`config.mk`:
```
export PLATFORM = ihp-sg13g2
export DESIGN_NAME = multicycle_control
export DESIGN_NICKNAME = d
export VERILOG_FILES = /design/src/rtl/multicycle_control.sv
export SDC_FILE = /design/constraint.sdc
export NUM_CORES = 1
export LEC_CHECK = 0
export ABC_AREA = 1
export BUFFER_PORTS_ARGS = -buffer_cell sg13g2_buf_2
export CORE_AREA = 18 18 81 84
export CTS_BUF_LIST = sg13g2_buf_4
export DETAILED_ROUTE_END_ITERATION = 12
export DIE_AREA = 0 0 99 102
export GPL_TIMING_DRIVEN = 1
export SLEW_MARGIN = 20
export SYNTH_ARGS = -nofsm -noshare
export SYNTH_HDL_FRONTEND = slang
export SYNTH_SLANG_ARGS = --single-unit
```
`constraint.sdc`:
```
create_clock -name clk -period 1.3 [get_ports clk]
set_clock_uncertainty 0.2 [all_clocks]
set_input_delay 0.26 -clock clk [delete_from_list [all_inputs] [get_ports clk]]
set_output_delay 0.26 -clock clk [all_outputs]
set_load 0.03 [all_outputs]
```
`src/rtl/multicycle_control.sv`:
```
// Multicycle RV32I control FSM: FETCH/DECODE/EXEC/MEM/WB/TRAP over one shared
// memory port. Outputs are decoded from state plus opcode.
// Optional feature macro: CTRL_MEM_HANDSHAKE_EN enables mem_ready waiting and
// the memory watchdog. Without it, every access completes in its first cycle.
module multicycle_control #(
  parameter int MEM_TIMEOUT = 15,
  parameter int CNT_W       = 8
) (
  input  logic       clk,
  input  logic       rst,
  input  logic [6:0] opcode,
  input  logic       branch_cond,
  input  logic       mem_ready,
  output logic       pc_write,
  output logic [1:0] pc_src,
  output logic       ir_write,
  output logic       mem_req,
  output logic       mem_we,
  output logic       mem_addr_sel,
  output logic [1:0] alu_src_a,
  output logic       alu_src_b,
  output logic [1:0] alu_op,
  output logic       reg_write,
  output logic [1:0] wb_sel,
  output logic       instr_done,
  output logic       trap,
  output logic [1:0] trap_cause
);

  localparam logic [6:0] OPC_R      = 7'b0110011;
  localparam logic [6:0] OPC_IMM    = 7'b0010011;
  localparam logic [6:0] OPC_LOAD   = 7'b0000011;
  localparam logic [6:0] OPC_STORE  = 7'b0100011;
  localparam logic [6:0] OPC_BRANCH = 7'b1100011;
  localparam logic [6:0] OPC_JAL    = 7'b1101111;
  localparam logic [6:0] OPC_JALR   = 7'b1100111;
  localparam logic [6:0] OPC_LUI    = 7'b0110111;
  localparam logic [6:0] OPC_AUIPC  = 7'b0010111;

  localparam logic [1:0] CAUSE_NONE    = 2'b00;
  localparam logic [1:0] CAUSE_ILLEGAL = 2'b01;
  localparam logic [1:0] CAUSE_TIMEOUT = 2'b10;

  typedef enum logic [2:0] {
    S_FETCH, S_DECODE, S_EXEC, S_MEM, S_WB, S_TRAP
  } state_t;

  state_t     state, state_nxt;
  logic [1:0] cause_q, cause_nxt;
  logic       mem_done;
  logic       mem_timeout;
  logic       legal_op;

`ifdef CTRL_MEM_HANDSHAKE_EN
  logic [CNT_W-1:0] wait_cnt;

  assign mem_done    = mem_ready;
  assign mem_timeout = !mem_ready && (wait_cnt == CNT_W'(MEM_TIMEOUT));

  // Watchdog: counts stalled access cycles; zero whenever no access is waiting
  always_ff @(posedge clk) begin
    if (rst)
      wait_cnt <= '0;
    else if ((state == S_FETCH || state == S_MEM) && !mem_ready && !mem_timeout)
      wait_cnt <= wait_cnt + CNT_W'(1);
    else
      wait_cnt <= '0;
  end
`else
  logic [CNT_W-1:0] unused_cfg;

  assign mem_done    = 1'b1;
  assign mem_timeout = 1'b0;
  assign unused_cfg  = CNT_W'(MEM_TIMEOUT) ^ {CNT_W{mem_ready}};
`endif

  assign legal_op = (opcode == OPC_R)      || (opcode == OPC_IMM)   ||
                    (opcode == OPC_LOAD)   || (opcode == OPC_STORE) ||
                    (opcode == OPC_BRANCH) || (opcode == OPC_JAL)   ||
                    (opcode == OPC_JALR)   || (opcode == OPC_LUI)   ||
                    (opcode == OPC_AUIPC);

  // State and latched trap cause
  always_ff @(posedge clk) begin
    if (rst) begin
      state   <= S_FETCH;
      cause_q <= CAUSE_NONE;
    end else begin
      state   <= state_nxt;
      cause_q <= cause_nxt;
    end
  end

  // Next-state and datapath controls; reset forces every output low
  always_comb begin
    state_nxt    = state;
    cause_nxt    = cause_q;
    pc_write     = 1'b0;
    pc_src       = 2'b00;
    ir_write     = 1'b0;
    mem_req      = 1'b0;
    mem_we       = 1'b0;
    mem_addr_sel = 1'b0;
    alu_src_a    = 2'b00;
    alu_src_b    = 1'b0;
    alu_op       = 2'b00;
    reg_write    = 1'b0;
    wb_sel       = 2'b00;
    instr_done   = 1'b0;
    trap         = 1'b0;
    trap_cause   = cause_q;
    case (state)
      S_FETCH: begin
        mem_req = 1'b1;
        if (mem_done) begin
          ir_write  = 1'b1;
          pc_write  = 1'b1;
          state_nxt = S_DECODE;
        end else if (mem_timeout) begin
          state_nxt = S_TRAP;
          cause_nxt = CAUSE_TIMEOUT;
        end
      end
      S_DECODE: begin
        if (legal_op) begin
          state_nxt = S_EXEC;
        end else begin
          state_nxt = S_TRAP;
          cause_nxt = CAUSE_ILLEGAL;
        end
      end
      S_EXEC: begin
        state_nxt = S_WB;
        case (opcode)
          OPC_R:   alu_op = 2'b10;
          OPC_IMM: begin alu_src_b = 1'b1; alu_op = 2'b11; end
          OPC_LOAD, OPC_STORE: begin
            alu_src_b = 1'b1;
            state_nxt = S_MEM;
          end
          OPC_BRANCH: begin
            alu_op     = 2'b01;
            pc_write   = branch_cond;
            pc_src     = 2'b01;
            instr_done = 1'b1;
            state_nxt  = S_FETCH;
          end
          OPC_JAL: begin pc_write = 1'b1; pc_src = 2'b01; end
          OPC_JALR: begin
            alu_src_b = 1'b1;
            pc_write  = 1'b1;
            pc_src    = 2'b10;
          end
          OPC_LUI: ;
          OPC_AUIPC: begin alu_src_a = 2'b01; alu_src_b = 1'b1; end
          default: begin
            state_nxt = S_TRAP;
            cause_nxt = CAUSE_ILLEGAL;
          end
        endcase
      end
      S_MEM: begin
        mem_req      = 1'b1;
        mem_addr_sel = 1'b1;
        mem_we       = (opcode == OPC_STORE);
        if (mem_done) begin
          if (opcode == OPC_STORE) begin
            instr_done = 1'b1;
            state_nxt  = S_FETCH;
          end else begin
            state_nxt  = S_WB;
          end
        end else if (mem_timeout) begin
          state_nxt = S_TRAP;
          cause_nxt = CAUSE_TIMEOUT;
        end
      end
      S_WB: begin
        reg_write  = 1'b1;
        instr_done = 1'b1;
        state_nxt  = S_FETCH;
        case (opcode)
          OPC_LOAD:          wb_sel = 2'b01;
          OPC_JAL, OPC_JALR: wb_sel = 2'b10;
          OPC_LUI:           wb_sel = 2'b11;
          default:           wb_sel = 2'b00;
        endcase
      end
      S_TRAP: trap = 1'b1;
      default: state_nxt = S_FETCH;
    endcase
    if (rst) begin
      pc_write     = 1'b0;
      pc_src       = 2'b00;
      ir_write     = 1'b0;
      mem_req      = 1'b0;
      mem_we       = 1'b0;
      mem_addr_sel = 1'b0;
      alu_src_a    = 2'b00;
      alu_src_b    = 1'b0;
      alu_op       = 2'b00;
      reg_write    = 1'b0;
      wb_sel       = 2'b00;
      instr_done   = 1'b0;
      trap         = 1'b0;
      trap_cause   = 2'b00;
    end
  end

endmodule

```
==> metrics.txt, run 1 <==
Routed WL=roughly 2.8 mm; Gate Count Post-Synth=94; CP Class=in -> out; Layout Area Growth over Synthesis=105%; Die Ht=just over 100 um; Netlist Area Pre-Place=~910 um^2; worst vdd rail ir drop=4.18 mV; Tapcells=0; Pint=around 0.34 mW; switching share of power=29.2%; sequential share of the synthesized area=roughly 22%; CP max stage cell=nor3_2; syn avg cell area=between 9 and 10 um^2; Vias=around 770; fraction of layout cells with a size suffix above 1=between 40% and 50%; grt ovf=0; failing checks=setup timing; max frequency=0.690 GHz; R2R depth=9; CTS max path bufs=2; status=complete, but fails checks; TritonCTS clock tree=done; Slew headroom=a little over nine tenths; die width=99 um; Hold-fix buffers, CTS=0; Worst Hold Depth=2; I/O pins=30; max-cap viol count=0; first-pass GRT wire length=between 4 and 5 mm; hpwl dp=roughly 2.2 mm; Skew-Pair Late Insertion Delay=around 0.16 ns; Final Hold Fails=0; CP required=between 0.8 and 0.9 ns; row count=17; fin. max-slew vios=0; unrepaired setup endpoints after global routing=yes; DIE AREA=roughly 0.010 mm^2; prevailing post-synth register cell=dfrbpq_1; CP endpoint kind=primary output; Ys Warns=1; Final setup viols=14; Placeable Area=about 0.0040 mm^2; Metal4 WL=around 15 um; Min-Delay Endpoint=cause_q[0]; Comb pwr share=33.9%; global-route usage over all layers=between 3 and 4%; number of global-route vias before repair=785; Arr. time, crit path=a little under 1 ns; placer congestion estimate=~0.48; WL Metal2=around 1.7 mm; via-per-instance ratio=between 4 and 5; unique cell type count in the Yosys netlist=20; clock buffer count from CTS=3; antenna cell count=0; switching pwr=0.141 mW; pins over their fanout limit=0; pin count of the biggest net entering global routing=6; dpl cells=about 150; cell with the most instances after synthesis=inv_1; Reg clk slew, reported paths=about 0.030 ns; filler instances=257; IO Port Bufs=26; 1st-pass router iterations=4; Tcrit/Tclk final=111%; TritonCTS Sinks=4; Leak Pwr=approximately 150 nW; RR Startpoint=state[2]; CP peak stage delay=between 0.1 and 0.15 ns; Worst-Margin Slew=~0.16 ns; Wirelength per Cell=~17 um; final hold slack=roughly 0.1 ns; Clock Power Share=a little over a quarter; Yosys top cell area share=a little over a fifth; Critical Path Source Type=input pin; # H-tree levels=1; FF+latch count, synth=4; Min-Delay Path Class=reg -> reg; clock root cell=buf_4; post-detailed-route count of antenna-violating nets=0; min Tclk post-route=around 1.4 ns; initial DRC count=52; HP Start=cause_q[0]; top cells by count, synth=inv_1, nor2_1, nand2_1; crit-path cells=buf_16 -> nand2_2 -> nor3_2 -> buf_2 -> nand3_1 -> buf_1 -> nand3_1 -> buf_2; antenna violations before repair=0; Initial Util=22.6%; WL Metal3=about 1.1 mm; top cells by area, synth=dfrbpq_1, nor2_1, nand2_1; worst r2r dst=state[2]; Flop pwr share=39.5%; FF-to-FF setup slack=approximately 0.20 ns; highest fanout seen on the critical path=4; crit path launch=opcode[0]; fin cells=around 160; # DRC=0; pwr dens=260 mW/mm^2; worst setup margin=-0.149 ns; leading area contributor after synthesis=dfrbpq_1; Final Net Count=about 180
==> placed cells by master (no fill, tap or decap), types with 2 or more instances in the layout <==
| master | Yosys | final |
|---|---|---|
| a21oi_2 | 1 | 7 |
| o21ai_1 | 3 | 3 |
| inv_2 | 0 | 5 |
| buf_1 | 3 | 31 |
| nand3_1 | 5 | 5 |
| nand2_1 | 16 | 10 |
| dfrbpq_2 | 0 | 3 |
| buf_8 | 0 | 13 |
| inv_4 | 0 | 2 |
| buf_4 | 0 | 3 |
| nand2_2 | 1 | 7 |
| nand2b_1 | 2 | 2 |
| inv_1 | 18 | 12 |
| nor3_2 | 1 | 3 |
| buf_2 | 0 | 19 |
| nor3_1 | 5 | 3 |
| nor2_2 | 3 | 14 |
| tielo | 1 | 2 |
| nor2_1 | 17 | 6 |
| a21oi_1 | 9 | 3 |
| tiehi | 1 | 4 |
==> worst max-delay path, delay by kind of cell <==
kind | cells | cell delay, ns
buffers and inverters | 4 | 0.39
and+or+nand+nor | 4 | 0.33
==> cell families after synthesis <==
group                  after synthesis  share of synthesized area [%]
other                                2                           1.60
buffers and inverters               21                           13.2
DFF                                  4                           21.6
and+or+nand+nor                     54                           50.0
AOI/OAI and AO/OA                   13                           13.6
==> sequential cells by signal, summed over array words and instances (netlist names) <==
signal / cells
cause_q: 1
state: 3
==> stage by stage <==
stage / instance area (um^2) / setup TNS [ns] / total power, mW / worst slack [ns] / util (%)
final: 1860 / -1.29 / 0.483 / -0.149 / 46.3
after global routing: 1860 / -2.21 / 0.507 / -0.205 / 46.3
after CTS: 1740 / -1.19 / 0.472 / -0.142 / 43.3
after detailed placement: 1440 / -1.62 / 0.331 / -0.158 / 35.9
after global placement: 1440 / -1.28 / 0.327 / -0.133 / 35.9
after floorplan: 1030 / -0.214 / 0.277 / -0.0482 / -
==> metal layers <==
layer	global-route usage [%]	share of wire [%]	vias up
Metal5	0	0	-
Metal4	0	0.54	0
Metal3	5.91	40	8
Metal2	9.73	59	333
Metal1	-	-	424
==> power by group through the flow <==
stage / clock network (mW) / registers (mW) / logic, mW
after floorplan: 0 / 0.192 / 0.0847
after global placement: 0 / 0.192 / 0.135
after detailed placement: 0 / 0.192 / 0.138
after CTS: 0.131 / 0.190 / 0.152
after global routing: 0.137 / 0.191 / 0.179
final: 0.128 / 0.191 / 0.164
==> final cells by class <==
| class | count | area [um^2] | share of cell area (%) |
|---|---|---|---|
| tie | 6 | 43.5 | 2.34 |
| clock inverter | 1 | 5.44 | 0.293 |
| timing repair buffer | 64 | 749 | 40.3 |
| sequential | 4 | 201 | 10.8 |
| multi-input combinational | 67 | 697 | 37.5 |
| inverter | 18 | 118 | 6.35 |
| clock buffer | 3 | 43.5 | 2.34 |
==> worst max path at each step <==
stage | slack (ns) | cells after the start | end
6_report | -0.15 | 8 | instr_done
5_1_grt | -0.21 | 7 | instr_done
4_1_cts | -0.14 | 7 | instr_done
3_5_place_dp | -0.16 | 8 | instr_done
3_3_place_gp | -0.13 | 8 | instr_done
2_1_floorplan | -0.05 | 4 | alu_src_b
==> repair_timing <==
action / CTS / global route
gates resized for setup: 32 / 21
setup buffers: 5 / 5
pin swaps: 11 / 12
gates cloned: 0 / 0
setup endpoints to repair: 14 / 20
(Power assumes the default switching activity.)
==> inputs of run 2 (changes only) <==
--- a/config.mk
+++ b/config.mk
@@ -12,6 +12,7 @@
 export DETAILED_ROUTE_END_ITERATION = 12
 export DIE_AREA = 0 0 99 102
 export GPL_TIMING_DRIVEN = 1
+export SKIP_CTS_REPAIR_TIMING = 1
 export SLEW_MARGIN = 20
 export SYNTH_ARGS = -nofsm -noshare
 export SYNTH_HDL_FRONTEND = slang
==> metrics.txt, run 2 (same netlist as run 1, synthesis figures left out) <==
status=complete, but fails checks (unchanged); failing checks=setup timing (unchanged); Wirelength per Cell=16.3 um (was 17.2 um); crit-path cells=buf_16 -> buf_1 -> nand3_1 -> nor2_2 -> buf_2 -> o21ai_1 -> a21oi_2 -> buf_8 (was buf_16 -> nand2_2 -> nor3_2 -> buf_2 -> nand3_1 -> buf_1 -> nand3_1 -> buf_2); global-route usage over all layers=3.54% (was 3.82%); filler instances=263 (was 257); CP required=0.84 ns (about the same); Slew headroom=93.5% (was 93.7%); CP Class=in -> out (unchanged); pwr dens=281 mW/mm^2 (was 260 mW/mm^2); max FFs per register=3 (unchanged); final instance area=0.00169 mm^2 (was 0.00186 mm^2); Initial Util=22.6% (unchanged); pin count of the biggest net entering global routing=6 (unchanged); clock root cell=buf_4 (unchanged); IO Port Bufs=26 (unchanged); TritonCTS clock tree=done (unchanged); number of global-route vias before repair=744 (was 785); placer congestion estimate=0.475 (unchanged); biggest regs=state x3, cause_q x1 (unchanged); power consumption=0.476 mW (was 0.483 mW); row count=17 (unchanged); Place WS=-0.158 ns (unchanged); Critical Path Source Type=input pin (unchanged); 1st-pass router iterations=4 (unchanged); grt ovf=0 (unchanged); fin. max-slew vios=0 (unchanged); commonest non-fill, non-tap cell in the layout=buf_1 (unchanged); Final Core Density=42.2% (was 46.3%); CP peak stage delay=0.12 ns (about the same); worst vdd rail ir drop=4.46 mV (was 4.18 mV); Worst Path Buf+Inv=4 (unchanged); Tapcells=0 (unchanged); max-cap viol count=0 (unchanged); antenna violations before repair=0 (unchanged); min Tclk post-route=1.44 ns (was 1.45 ns); initial DRC count=44 (was 52); CP max stage cell=a21oi_2 (was nor3_2); pins over their fanout limit=0 (unchanged); hpwl dp=2.22 mm (unchanged); Arr. time, crit path=0.98 ns (was 0.99 ns); TritonCTS Sinks=4 (unchanged); FF+latch area=201 um^2 (unchanged); clock buffer count from CTS=3 (unchanged); first-pass GRT wire length=4.04 mm (was 4.36 mm); Vias=711 (was 765); footprint of the multi-input gates=650 um^2 (was 697 um^2); final hold slack=0.102 ns (was 0.0996 ns); Tcrit/Tclk final=110% (was 111%); Final setup viols=13 (was 14); CP top delay family=buffers and inverters (unchanged); I/O pins=30 (unchanged); CP endpoint kind=primary output (unchanged); post-detailed-route count of antenna-violating nets=0 (unchanged); unrepaired setup endpoints after global routing=yes (unchanged); Layout Area Growth over Synthesis=86.4% (was 105%); CTS max path bufs=2 (unchanged); commonest non-fill, non-tap cells in the layout=buf_1, buf_2, inv_1 (was buf_1, buf_2, nor2_2); worst setup margin=-0.136 ns (was -0.149 ns); # DRC=0 (unchanged); fraction of layout cells with a size suffix above 1=41.3% (was 49.1%); Skew-Pair Late Insertion Delay=0.16 ns (about the same); Final Net Count=172 (was 175); most flop-heavy register=state (unchanged); # H-tree levels=1 (unchanged); Placeable Area=0.00401 mm^2 (unchanged); Reg clk slew, reported paths=0.03 ns (about the same); Post-DP Area=0.00144 mm^2 (unchanged); Min-Delay Path Class=reg -> reg (unchanged); die width=99 um (unchanged); via-per-instance ratio=4.44 (was 4.69); DIE AREA=0.0101 mm^2 (unchanged); Leak Pwr=157 nW (was 150 nW); antenna cell count=0 (unchanged); Worst-Margin Slew=0.164 ns (was 0.159 ns); Die Ht=102 um (unchanged); Final Hold Fails=0 (unchanged); highest fanout seen on the critical path=3 (was 4); max frequency=0.697 GHz (was 0.690 GHz); Routed WL=2.60 mm (was 2.80 mm)
[run 2: cell count changes in the layout (fill, tap and decap cells not counted), moves of 3 or more]
cell,change
buf_2,+5
inv_1,+3
a21oi_2,-4
nor2_2,-3
nor2_1,+3
a21oi_1,+4
buf_8,-6
[run 2: through the flow]
step | cells | TNS (ns)
after floorplan | 98 | -0.214
after detailed placement | 151 | -1.62
after global placement | 151 | -1.28
final | 160 | -1.16
after global routing | 160 | -2.29
after CTS | 155 | -1.48
[run 2: layout make-up]
type | instances | area share (%)
clock buffer | 3 | 2.58
clock inverter | 1 | 0.322
inverter | 18 | 6.44
multi-input combinational | 67 | 38.4
sequential | 4 | 11.9
tie | 6 | 2.58
timing repair buffer | 61 | 37.8
[run 2: where the power goes]
| group | internal, mW | total [mW] | switching [mW] |
|---|---|---|---|
| clock network | 0.0862 | 0.129 | 0.0423 |
| registers | 0.186 | 0.191 | 0.00506 |
| logic | 0.0682 | 0.156 | 0.0879 |
[run 2: worst min-delay path, stage by stage, from the launching register on]
cell and delay, ns:
dfrbpq_1 0.17, inv_1 0.04, a21oi_1 0.06
[run 2: routing by layer]
layer | vias up | wire, um | track usage, %
Metal1 | 420 | - | -
Metal2 | 289 | 1550 | 8.89
Metal3 | 2 | 1050 | 5.57
Metal4 | 0 | 2 | 0
Metal5 | - | 0 | 0
[run 2: path summary, 6_finish.rpt]
path | from | to | slack (ns) | depth (start not counted)
setup / recovery | opcode[0] | wb_sel[1] | -0.14 | 8
hold / removal | cause_q[0] | cause_q[0] | 0.10 | 2
hold reg to reg | cause_q[0] | cause_q[0] | 0.10 | 2
setup reg to reg | state[2] | state[2] | 0.19 | 9
